### config.mk
export PLATFORM = ihp-sg13g2
export DESIGN_NAME = bc_level_ctrl
export DESIGN_NICKNAME = d
export VERILOG_FILES = /design/src/rtl/bc_level_ctrl.sv
export SDC_FILE = /design/constraint.sdc
export NUM_CORES = 1
export LEC_CHECK = 0
export BUFFER_PORTS_ARGS = -buffer_cell sg13g2_buf_1
export CAP_MARGIN = 20
export CORE_UTILIZATION = 40
export DETAILED_ROUTE_END_ITERATION = 8
export GPL_TIMING_DRIVEN = 1
export PLACE_DENSITY = 0.7
export SYNTH_ARGS = -nofsm -noshare
export SYNTH_HDL_FRONTEND = slang
export SYNTH_SLANG_ARGS = --single-unit
export TNS_END_PERCENT = 1
### constraint.sdc
create_clock -name CLK -period 1.6 [get_ports CLK]
set_clock_uncertainty 0.2 [all_clocks]
set_input_delay 0.08 -clock CLK [delete_from_list [all_inputs] [get_ports CLK]]
set_output_delay 0.08 -clock CLK [all_outputs]
set_load 0.005 [all_outputs]
### src/rtl/bc_level_ctrl.sv
// Box-count level controller: sequences base-image load, then one reduction pass per level
// with ping-pong RAM selection. Optional watchdog enabled by defining BC_TIMEOUT_EN.
module bc_level_ctrl #(
  parameter int MAX_BOX = 3,
  parameter int LVL_W   = 4
) (
  input  logic             CLK,
  input  logic             RST,
  input  logic             start,
  input  logic             load_done,
  input  logic             sqg_wen,
  output logic             bc_mode,
  output logic [LVL_W-1:0] level,
  output logic             ram_sel,
  output logic             busy,
  output logic             level_valid,
  output logic             done,
  output logic             err
);

  localparam int CNT_W = (2 * MAX_BOX - 1 < 1) ? 1 : 2 * MAX_BOX - 1;

  typedef enum logic [2:0] {IDLE, LOAD, REDUCE, GAP, FINISH} state_t;

  state_t           state;
  logic [CNT_W-1:0] wr_cnt;
  logic             last_write;

  // Cells written while reducing level lv into level lv-1: 4^(lv-1).
  function automatic logic [CNT_W-1:0] level_size(input logic [LVL_W-1:0] lv);
    return CNT_W'(1) << (2 * (int'(lv) - 1));
  endfunction

  assign last_write  = (state == REDUCE) && sqg_wen && (wr_cnt == CNT_W'(1));
  assign level_valid = last_write;

`ifdef BC_TIMEOUT_EN
  logic [4:0] wd_cnt;
  logic       err_q;
  assign err = err_q;
`else
  assign err = 1'b0;
`endif

  // NOTE: all state and registered outputs use non-blocking assignments so every
  // branch below sees the pre-edge values of state, level and wr_cnt.
  always_ff @(posedge CLK) begin
    if (RST) begin
      state   <= IDLE;
      bc_mode <= 1'b1;
      level   <= '0;
      ram_sel <= 1'b0;
      busy    <= 1'b0;
      done    <= 1'b0;
      wr_cnt  <= '0;
`ifdef BC_TIMEOUT_EN
      wd_cnt  <= '0;
      err_q   <= 1'b0;
`endif
    end else begin
      done <= 1'b0;
      case (state)
        IDLE: begin
          if (start) begin
            state <= LOAD;
            busy  <= 1'b1;
`ifdef BC_TIMEOUT_EN
            err_q <= 1'b0;
`endif
          end
        end
        LOAD: begin
          if (load_done) begin
            state   <= REDUCE;
            bc_mode <= 1'b0;
            level   <= LVL_W'(MAX_BOX);
            ram_sel <= 1'b0;
            wr_cnt  <= level_size(LVL_W'(MAX_BOX));
`ifdef BC_TIMEOUT_EN
            wd_cnt  <= '0;
`endif
          end
        end
        REDUCE: begin
          if (sqg_wen) begin
            wr_cnt <= wr_cnt - CNT_W'(1);
`ifdef BC_TIMEOUT_EN
            wd_cnt <= '0;
`endif
            if (last_write) begin
              state   <= GAP;
              bc_mode <= 1'b1;
              level   <= level - LVL_W'(1);
              ram_sel <= ~ram_sel;
            end
          end
`ifdef BC_TIMEOUT_EN
          else if (wd_cnt == 5'd15) begin
            wd_cnt  <= wd_cnt + 5'd1;
            err_q   <= 1'b1;
            state   <= IDLE;
            bc_mode <= 1'b1;
            busy    <= 1'b0;
          end else begin
            wd_cnt <= wd_cnt + 5'd1;
          end
`endif
        end
        GAP: begin
          // level already holds the next level to reduce (decremented on GAP entry).
          if (level != '0) begin
            state   <= REDUCE;
            bc_mode <= 1'b0;
            wr_cnt  <= level_size(level);
`ifdef BC_TIMEOUT_EN
            wd_cnt  <= '0;
`endif
          end else begin
            state <= FINISH;
            done  <= 1'b1;
          end
        end
        FINISH: begin
          state <= IDLE;
          busy  <= 1'b0;
        end
        default: begin
          state   <= IDLE;
          bc_mode <= 1'b1;
          busy    <= 1'b0;
        end
      endcase
    end
  end

endmodule

* Word-level counts from Yosys, hierarchy flattened
Cells that the tools add are included.
** Storage, ports and cells
- Input port bits :: 5
- Output and inout bits :: 10
- Logic and storage cells :: 64
- Register bits after elaboration :: 16
** Cells by class
- Mux-type cells :: 25
- Shift-type cells :: 1
- Equal/unequal tests :: 10
- Reductions and logical operators :: 14
- $add $sub $neg :: 3
- Bitwise logic cells :: 4
** Operator list (number)
- $shl A1 B32 Y5 const A :: 1
- $mux W3 :: 5
- $mux W5 :: 3
- $pmux W5 S3 :: 1
- $mux W4 :: 3
- $pmux W3 S4 :: 1
- $reduce_and A4 Y1 :: 3
- $ne A2 B2 Y1 const B :: 5
- $mux W1 :: 8
- $pmux W4 S2 :: 1
- $eq A3 B2 Y1 const B :: 2
- $eq A5 B1 Y1 const B :: 1
- $reduce_and A5 Y1 :: 1
- $sub A4 B1 Y5 const B :: 1
- $sub A5 B1 Y5 const B :: 1
- $not A1 Y1 :: 4
- $pmux W1 S2 :: 2
- $pmux W1 S4 :: 1
- $reduce_bool A4 Y1 :: 1
- $reduce_or A2 Y1 :: 2
- $sub A4 B1 Y4 const B :: 1
- $eq A3 B1 Y1 const B :: 1
- $eq A3 B3 Y1 const B :: 1
- $logic_not A3 Y1 :: 1
- 5 further kinds :: 6

* Depth between registers and ports, before layout
Gate-level depths: netlist of run 1.
- Word-level depth :: 6
- Mapped depth :: 7
- Depth with buffers taken out :: 6

* Worst setup path after synthesis of run 1
OpenSTA, ideal clock, no wires.
- Path type :: register to register
- Start :: reg state[2]
- End :: reg wr_cnt[4]
- Cell stages (with the launch flop) :: 7
- Arrival time :: 0.877 ns
- Period minus slack after synthesis :: 1.215 ns
- Slack :: 0.385 ns
- Buffers on the path :: 1
- Cells stage by stage :: dfrbpq_1 > nand2b_2 > nor2_2 > a221oi_1 > buf_4 > nor3_2 > a221oi_1
** Between the ends
- Longest elaborated chain between the ends :: 3
** Ends and longest elaborated chain
- start, declared :: line 25 : state_t state;
- start signal, assigned :: line 49 : state <= IDLE;
- start signal, assigned :: line 65 : state <= LOAD;
- start signal, assigned :: line 74 : state <= REDUCE;
- $eq A3 B2 Y1 or $eq A3 B1 Y1 (tied branches) :: line 62 : case (state)
- $ne A2 B2 Y1 (no line) or $reduce_bool A3 Y1 (tied branches)
- $reduce_and A4 Y1 (no line)
- end signal, assigned :: line 78 : wr_cnt <= level_size(LVL_W'(MAX_BOX));
- end signal, assigned :: line 86 : wr_cnt <= wr_cnt - CNT_W'(1);
- end signal, assigned :: line 114 : wr_cnt <= level_size(level);
- end, declared :: line 26 : logic [CNT_W-1:0] wr_cnt;
Parallel ways exist; a longest one is shown, timed or not.
A chain may end at the register's enable or synchronous reset.

* Final worst setup path of run 1
- Start :: in sqg_wen
- End :: out level_valid
** Between the ends
- Longest elaborated chain between the ends :: 2
** Ends and longest elaborated chain
- start, declared :: line 11 : input logic sqg_wen,
- $logic_and A1 B1 Y1 (2 in a row) :: line 34 : assign last_write = (state == REDUCE) && sqg_wen && (wr_cnt == CNT_W'(1));
- end, declared :: line 16 : output logic level_valid,
No other way between the ends.

==> run_results.csv, run 1 <==
group,metric,value,unit
run_status,status,"complete, no violations",
timing,drv_fanout,0,
global_route,antenna_found_initial,0,
clocking,clock-root-buffer,"buf_2",
setup_path,cp-end-kind,"output port",
clocking,ctsHtreeMaxLevel,2,
layout,nets,164,
drt,dr_total_vias,918,
drt,dr.pass1.iters,4,
layout,instances_no_fill,157,
global_route,gr-usage-metal2,0.1296,
setup_path,r2r_cells,8,
global_route,metal3_usage,0.07164,
synthesis,synth_common_cells,"dfrbpq_1 (16), a21oi_1 (14), nor2_1 (11), o21ai_1 (11), nor2b_1 (8)",
drt,totalWireLength,3166,um
clocking,cts_inserted_buffers,5,
synthesis,synthTopCellsByArea,"dfrbpq_1 (46%), a21oi_1 (7.4%), o21ai_1 (5.8%)",
synthesis,ys_ff_latch,16,
global_route,grt_pass1_wl,5162,um
timing,rsz0062_at_grt,"no",
floorplan,die_w,100.6,um
global_route,grt_pass1_vias,886,
drt,drt-initial-drc-count,82,
setup_path,r2r-start,"state[0]",
synthesis,synth_seq_area_share,0.4557,
synthesis,ys_warn_count,1,
global_route,grtUsageTotal,0.04851,
setup_path,crit_fanout,4,
place,dp_slack,63.68,ps
floorplan,initial_core_util,0.4357,
clocking,clk_latency,180,ps
min_path,hold_class,"reg -> reg",
place,place_hpwl,2462,um
floorplan,io_pins,15,
place,place.gp.congestion,0.4832,
timing,worst_slack,132.8,ps
run,maxCapViolCount,0,
layout,regArea,783.8,um2
synthesis,yosysTopAreaCellShare,0.4557,
floorplan,die_area,10120,um2
global_route,grt_overflow,0,
setup_path,r2r-end,"wr_cnt[0]",
min_path,hold_depth,2,
setup_path,worst-setup-path-type,"in -> out",
clocking,cts_tree,"done",
floorplan,coreArea,3948,um2
synthesis,synth_cell_types,28,
global_route,grt_max_degree,9,
global_route,grt.busiest_layer,"Metal2",
drt,drtAntennaViolNets,0,
power_and_ir_drop,p_total,0.8065,mW
timing,tns,0,ps
timing,finalHoldViolCount,0,
setup_path,crit_arrival,1190,ps
synthesis,synth_largest_area_cell,"dfrbpq_1",
drt,route.detailed.drc,0,
setup_path,cp.required,1320,ps
timing,tightest_slew,233.6,ps
timing,finalCriticalPeriod,1467,ps
synthesis,synth_ff_type,"dfrbpq_1",
timing,drv_slew,0,
layout,nFillCells,236,
timing,max-slew-margin-rel,0.9068,
power_and_ir_drop,p_leak,125.8,nW
synthesis,yosysMostFrequentCell,"dfrbpq_1",
floorplan,num_rows,16,
min_path,hp-start,"busy",
synthesis,netlist_area,1720,um2
setup_path,r2r_slack,150,ps
setup_path,setup.worst_path.start,"sqg_wen",
drt,viasPerCell,5.847,
synthesis,postSynthAreaPerCell,14.83,um2
setup_path,critPathLaunchType,"input pin",
timing,setup_viol,0,
power_and_ir_drop,power_density,395.1,nW/um2
layout,diodes,0,
timing,min_period_over_period,0.9170,
power_and_ir_drop,peakVddDrop,3030,uV
clocking,clockBufferDepth,2,
setup_path,crit_end,"level_valid",
timing,fmax,681.6,MHz
clocking,cts.sinks,16,
global_route,use_metal4,0,
drt,avgRoutedWirePerCell,20.17,um
floorplan,fp.dieH,100.6,um
floorplan,n_tap_cell,0,
synthesis,syn_inst,116,
place,portBuffers,13,
clocking,cts.clk_slew.worst_paths,50,ps
layout,area_growth,18.67,%
layout,drive_gt1_frac,0.06369,
layout,multiInputGateArea,834.6,um2
place,place_inst,145,
==> sequential cells by signal (all words and copies together), names as in the netlist <==
| register | flops |
|---|---|
| wr_cnt | 5 |
| level | 4 |
| state | 3 |
| bc_mode | 1 |
| busy | 1 |
| done | 1 |
| ram_sel | 1 |
==> power breakdown <==
part / switching (mW) / internal [mW]
clock network: 0.0820 / 0.0616
logic: 0.0539 / 0.0402
registers: 0.00982 / 0.559
total: 0.146 / 0.661
==> how the worst min path moves through the flow <==
stage / to / slack [ps]
floorplan: bc_mode / -20
global placement: ram_sel / 70
detailed placement: ram_sel / 80
CTS: busy / 110
global route: busy / 120
finish: busy / 110
==> placed cells by master (no fill, tap or decap) <==
cell / netlist / final
nor2b_1: 8 / 8
dlygate4sd3_1: 0 / 4
nand4_1: 4 / 4
and2_1: 4 / 4
nor4_1: 3 / 3
a21oi_1: 14 / 14
nor3_2: 1 / 1
nand2b_1: 4 / 4
tielo: 1 / 1
o21ai_1: 11 / 11
buf_1: 3 / 21
nor3_1: 6 / 6
tiehi: 1 / 16
inv_1: 5 / 5
a221oi_1: 2 / 2
nor4_2: 1 / 1
nand3_1: 4 / 4
or2_1: 1 / 1
dfrbpq_1: 16 / 16
nor2_1: 11 / 11
a22oi_1: 1 / 1
buf_2: 0 / 6
nand3b_1: 2 / 2
a21o_1: 1 / 1
nand2_1: 7 / 7
nand2b_2: 1 / 1
or4_1: 1 / 1
nor2_2: 1 / 1
==> per-stage QoR <==
| step | hold WS (ps) | cell area [um2] | util |
|---|---|---|---|
| 6_report | 107.3 | 2041 | 0.5170 |
| 5_1_grt | 123.0 | 2041 | 0.5170 |
| 4_1_cts | 107.3 | 2018 | 0.5110 |
| 3_5_place_dp | 79.81 | 1907 | 0.4830 |
| 2_1_floorplan | -22.60 | 1829 | - |
| 3_3_place_gp | 74.43 | 1907 | 0.4830 |
==> critical path: stages <==
cell,delay (ps)
dlygate4sd3_1,350
buf_1,110
nor2b_1,140
nand3_1,140
or2_1,180
inv_1,90
buf_1,100
==> cells by family after synthesis <==
| logic type | synth area share |
|---|---|
| simple gates | 0.3228 |
| flops | 0.4557 |
| other cells | 0.008439 |
| buf+inv | 0.05063 |
| compound gates | 0.1624 |
==> layout make-up <==
| class | instances | area share |
|---|---|---|
| Multi-Input combinational cell | 88 | 0.4089 |
| Sequential cell | 16 | 0.3840 |
| Timing Repair Buffer | 26 | 0.1111 |
| Tie cell | 17 | 0.06044 |
| Clock buffer | 5 | 0.02222 |
| Inverter | 5 | 0.01333 |
==> repair_timing <==
item                                    in CTS  in global routing
gates resized for setup                      0                  0
setup buffers                                0                  3
endpoints found under the setup margin       0                  4
hold endpoints to repair                     6                  0
hold buffers                                 4                  0
==> routing by layer <==
metal / up-vias / wire length (um)
Metal1: 484 / -
Metal2: 419 / 1762
Metal3: 15 / 1335
Metal4: 0 / 68
Metal5: - / 0
Note: power is estimated with default switching activity, not from simulation.
==> run 2, diff against run 1 <==
CORE_ASPECT_RATIO = 0.9   (was default)
SETUP_SLACK_MARGIN = 0.3   (was default)
SLEW_MARGIN = 20   (was default)
==> run 2 against run 1 <==
Compared with the run above:
- design area grew 3.2%
- maximum frequency increased by 10%
- power grew 0.82%
- sequential cell count did not move
- clock power about the same
- core utilization decreased by 0.96 points
- largest cell class unchanged
==> run_results.csv, run 2 (synthesis results as in run 1) <==
group,metric,value,unit
run_status,status,"complete, no violations",
setup_path,cp-end-kind,"flop",
min_path,hold_depth,1,
layout,final_core_utilization,0.5074,
clocking,clockBufferDepth,2,
power_and_ir_drop,p_leak,135.4,nW
timing,drv_slew,0,
global_route,antenna_found_initial,0,
timing,setup_viol,0,
drt,dr_total_vias,944,
timing,min_period_over_period,0.8322,
setup_path,worst-setup-path-type,"in -> reg",
min_path,holdPathEnd,"ram_sel",
min_path,hold_class,"reg -> reg",
layout,mostFrequentLayoutCell,"buf_1",
run,maxCapViolCount,0,
place,place.gp.congestion,0.4728,
layout,mostFrequentLayoutCells,"buf_1 (27), tiehi (16), a21oi_1 (12), dfrbpq_1 (12), o21ai_1 (11)",
layout,diodes,0,
layout,drive_gt1_frac,0.1043,
setup_path,r2r_slack,290,ps
drt,drt-initial-drc-count,56,
timing,rsz0062_at_grt,"yes",
power_and_ir_drop,power_density,386.0,nW/um2
global_route,grt_pass1_vias,869,
drt,wirelength_metal2,1692,um
timing,drv_fanout,0,
drt,route.detailed.drc,0,
timing,tns,0,ps
clocking,clk_latency,180,ps
drt,dr.pass1.iters,4,
drt,avgRoutedWirePerCell,19.65,um
timing,fmax,751.0,MHz
drt,metal4_length,166,um
setup_path,critPathLaunchType,"input pin",
setup_path,r2r_cells,7,
setup_path,r2r-end,"wr_cnt[0]",
layout,nets,170,
floorplan,die_w,104.1,um
floorplan,num_rows,16,
setup_path,crit_arrival,1200,ps
floorplan,n_tap_cell,0,
min_path,hp-start,"ram_sel",
drt,totalWireLength,3203,um
layout,largestRegisters,"wr_cnt: 5 flops, level: 4 flops, state: 3 flops",
clocking,cts_inserted_buffers,5,
floorplan,die_area,10120,um2
setup_path,r2r-start,"state[2]",
timing,tightest_slew,178.2,ps
drt,drtAntennaViolNets,0,
drt,metal3_length,1344,um
setup_path,crit_fanout,8,
setup_path,cp.required,1470,ps
floorplan,io_pins,15,
clocking,cts.clk_slew.worst_paths,50,ps
global_route,grt_overflow,0,
clocking,cts_tree,"done",
timing,finalHoldViolCount,0,
place,portBuffers,13,
power_and_ir_drop,peakVddDrop,2177,uV
clocking,ctsHtreeMaxLevel,2,
layout,largest_register_ffs,5,
layout,area_growth,22.47,%
clocking,clock-root-buffer,"buf_2",
layout,largest_register,"wr_cnt",
timing,finalCriticalPeriod,1332,ps
floorplan,fp.dieH,97.21,um
drt,viasPerCell,5.791,
power_and_ir_drop,p_total,0.8131,mW
floorplan,initial_core_util,0.4143,
global_route,grtUsageTotal,0.04643,
clocking,cts.sinks,16,
floorplan,coreArea,4151,um2
timing,max-slew-margin-rel,0.9289,
place,place_hpwl,2280,um
global_route,grt_max_degree,9,
global_route,grt_pass1_wl,5011,um
[run 2: cell count changes in the layout (fill, tap and decap cells not counted), moves of 2 or more]
| cell | delta |
|---|---|
| a21oi_1 | -2 |
| buf_1 | +6 |
| dfrbpq_2 | +4 |
| dfrbpq_1 | -4 |
| a21oi_2 | +2 |
[run 2: area by class of cell]
class	count	area [um2]
Timing Repair Buffer	32	270.3
Sequential cell	16	791.1
Multi-Input combinational cell	88	849.1
Tie cell	17	123.4
Clock buffer	5	45.36
Fill cell	250	2045
Inverter	5	27.22
[run 2: worst max-delay path by stage]
stage | from | to | slack [ps] | cells after the start
final | load_done | wr_cnt[0] | 270 | 8
after global routing | load_done | wr_cnt[0] | 210 | 8
after CTS | state[1] | wr_cnt[0] | 220 | 7
after detailed placement | state[2] | wr_cnt[4] | 60 | 5
after global placement | state[2] | wr_cnt[4] | 130 | 5
after floorplan | state[2] | wr_cnt[4] | 390 | 6
[run 2: timing repair]
item,in CTS,in global routing
pin swaps,1,3
hold buffers,4,0
setup buffers,2,6
setup endpoints to repair,8,13
gates resized for setup,0,7
hold endpoints to repair,6,0
[run 2: per-stage QoR]
step	setup WS, ps	area (um2)	hold slack, ps	instances
global route	206.8	2107	123.8	163
CTS	219.8	2041	96.67	157
floorplan	385.1	1829	-22.60	131
detailed placement	57.73	1914	77.30	146
global placement	130.4	1914	71.26	146
finish	268.5	2107	93.09	163
[run 2: worst max-delay path, cell delays in order]
cell and delay, ps:
dlygate4sd3_1 340, buf_1 110, nor2b_1 130, a221oi_1 100, buf_2 150, buf_1 90
nor4_2 110, nand2b_1 90
[run 2: metal layers]
layer,GRT usage,part of all wire,vias up
Metal3,0.07055,0.42,36
Metal4,0.003436,0.052,0
Metal5,0,0,-
Metal2,0.1188,0.53,407
Metal1,-,-,501
[run 2: where the power goes]
group	total (mW)	internal, mW	switching (mW)
Clock	0.146	0.0617	0.0846
Combinational	0.0964	0.0418	0.0546
Sequential	0.570	0.560	0.0102
Total	0.813	0.664	0.149
==> run 3, diff against run 2 <==
clock period = 1.37 ns   (was 1.6 ns; I/O delays follow)
==> run 3 against run 2 <==
Compared with the run above:
- power rose by 23%
- setup slack got worse by 110 ps
- wire length is 9.3% higher
- critical path depth did not move
- combinational power is 31% higher
- sequential cell count did not move
- die area is the same
- clock power increased by 39%
- first-iteration DRC count grew 73%
- sequential power up 17%
- sequential share of layout area fell by 2.3 points
- core utilization is 4.0 points higher
- critical endpoint is now wr_cnt[2]
- largest power group unchanged
==> run_results.csv, run 3 (synthesis results as in run 1) <==
group,metric,value,unit
timing,rsz0062_at_grt,"yes",
setup_path,r2r_cells,8,
place,place.gp.congestion,0.4709,
global_route,grt_pass1_vias,1023,
run_status,status,"complete, no violations",
layout,nFillCells,239,
timing,fmax,824.8,MHz
timing,tns,0,ps
setup_path,crit_fanout,8,
setup_path,critPathSlowestCell,"dfrbpq_2",
floorplan,die_area,10120,um2
timing,drv_slew,0,
drt,route.detailed.drc,0,
timing,finalHoldViolCount,0,
setup_path,cp_top_family,"buffers and inverters",
setup_path,cp_num_buf_inv,3,
power_and_ir_drop,combPwrFrac,0.126,
clocking,cts_tree,"done",
layout,regArea,800.2,um2
floorplan,num_rows,16,
global_route,grt_pass1_wl,5644,um
setup_path,path_cells,"buf_1 -> nand2b_2 -> nor2_2 -> a221oi_1 -> buf_2 -> buf_1 -> o21ai_1 -> a21oi_1",
setup_path,crit_arrival,1080,ps
place,portBuffers,13,
setup_path,setup.worst_path.start,"state[1]",
power_and_ir_drop,internal-power,0.8088,mW
layout,multiInputGateArea,878.2,um2
power_and_ir_drop,pwr-share-seq,0.670,
layout,mostFrequentLayoutCells,"buf_1 (34), tiehi (16), a21oi_1 (12)",
layout,fin_area,2272,um2
floorplan,fp.dieH,97.21,um
global_route,grt_max_degree,9,
clocking,cts.sinks,16,
clocking,cts.clk_slew.worst_paths,50,ps
timing,finalCriticalPeriod,1212,ps
power_and_ir_drop,power_density,438.6,nW/um2
min_path,hold_depth,4,
layout,area_growth,32.07,%
setup_path,cp.required,1230,ps
floorplan,coreArea,4151,um2
run,maxCapViolCount,0,
drt,totalWireLength,3502,um
setup_path,cp-end-kind,"flop",
timing,whs,26.47,ps
setup_path,crit_path_frequent_cell,"buf_1",
timing,tightest_slew,196.5,ps
power_and_ir_drop,peakVddDrop,3852,uV
drt,drt-initial-drc-count,97,
setup_path,max_stage_delay,220,ps
drt,drtAntennaViolNets,0,
setup_path,worst-setup-path-type,"reg -> reg",
power_and_ir_drop,clkPwrFrac,0.203,
power_and_ir_drop,p_leak,128.1,nW
min_path,hp-start,"RST",
power_and_ir_drop,switching_share,0.1881,
clocking,cts_inserted_buffers,5,
drt,viasPerCell,5.737,
floorplan,io_pins,15,
min_path,hold_class,"in -> reg",
global_route,antenna_found_initial,0,
drt,dr.pass1.iters,4,
timing,drv_fanout,0,
layout,diodes,0,
place,placed_area,1936,um2
drt,avgRoutedWirePerCell,20.01,um
global_route,grtUsageTotal,0.05113,
layout,mostFrequentLayoutCell,"buf_1",
layout,nets,179,
power_and_ir_drop,p_switching,0.1874,mW
clocking,clock-root-buffer,"buf_2",
setup_path,worstSetupPathDepth,8,
drt,dr_total_vias,1004,
layout,largest_register,"wr_cnt",
clocking,clockBufferDepth,2,
timing,max-slew-margin-rel,0.9216,
timing,min_period_over_period,0.8849,
global_route,grt_overflow,0,
place,place_hpwl,2351,um
clocking,clk_latency,180,ps
layout,largest_register_ffs,5,
layout,drive_gt1_frac,0.1829,
timing,setup_viol,0,
setup_path,r2r-start,"state[1]",
clocking,ctsHtreeMaxLevel,2,
layout,largestRegisters,"wr_cnt: 5 flops, level: 4 flops, state: 3 flops",
floorplan,die_w,104.1,um
floorplan,initial_core_util,0.4143,
floorplan,n_tap_cell,0,
setup_path,critPathLaunchType,"flop",
-- run 3: changes by cell type in the layout (fill, tap and decap cells not counted), moves of 3 or more --
cell / change
buf_1: +7
dfrbpq_1: -5
dfrbpq_2: +5
nor2b_1: -3
nor2b_2: +3
-- run 3: power groups by stage --
stage | clock network, mW | registers (mW) | logic, mW
detailed placement | 0 | 0.673 | 0.100
CTS | 0.210 | 0.667 | 0.119
finish | 0.203 | 0.668 | 0.126
global placement | 0 | 0.673 | 0.0996
floorplan | 0 | 0.672 | 0.0768
global route | 0.238 | 0.668 | 0.140
-- run 3: what timing repair did --
item	in CTS	in global routing
resized for setup	17	5
setup endpoints to repair	14	16
hold endpoints to repair	7	0
setup buffers	9	4
pin swaps	4	4
gates cloned	0	0
hold buffers	6	0
-- run 3: through the flow --
step	setup slack (ps)	util	total power, mW	instances
floorplan	209.9	-	0.7491	131
global placement	120.1	0.4663	0.7725	148
detailed placement	105.6	0.4663	0.7737	148
CTS	184.2	0.5376	0.9961	171
global route	87.75	0.5472	1.046	175
finish	157.6	0.5472	0.9963	175
-- run 3: layer usage --
metal	vias up	GRT usage	wire length, um
Metal1	517	-	-
Metal2	456	0.1311	1852
Metal3	31	0.07991	1461
Metal4	0	0.0004909	189
Metal5	-	0	0
-- run 3: path summary, 6_finish.rpt --
| kind | end | slack, ps |
|---|---|---|
| min reg2reg | busy | 90 |
| min | level[2] | 30 |
| max | wr_cnt[2] | 160 |
| max reg2reg | wr_cnt[2] | 160 |
-- run 3: final cells by class --
type | count | share of cell area
Sequential cell | 16 | 0.3522
Multi-Input combinational cell | 88 | 0.3866
Inverter | 5 | 0.01278
Clock buffer | 8 | 0.02955
Tie cell | 17 | 0.05431
Timing Repair Buffer | 41 | 0.1645
-- run 3: worst reg2reg max path, delay by kind of cell (launching register included) --
family,cells,stage delay (ps)
AOI/OAI and AO/OA,3,260
and+or+nand+nor,2,70
DFF,1,220
buffers and inverters,3,330
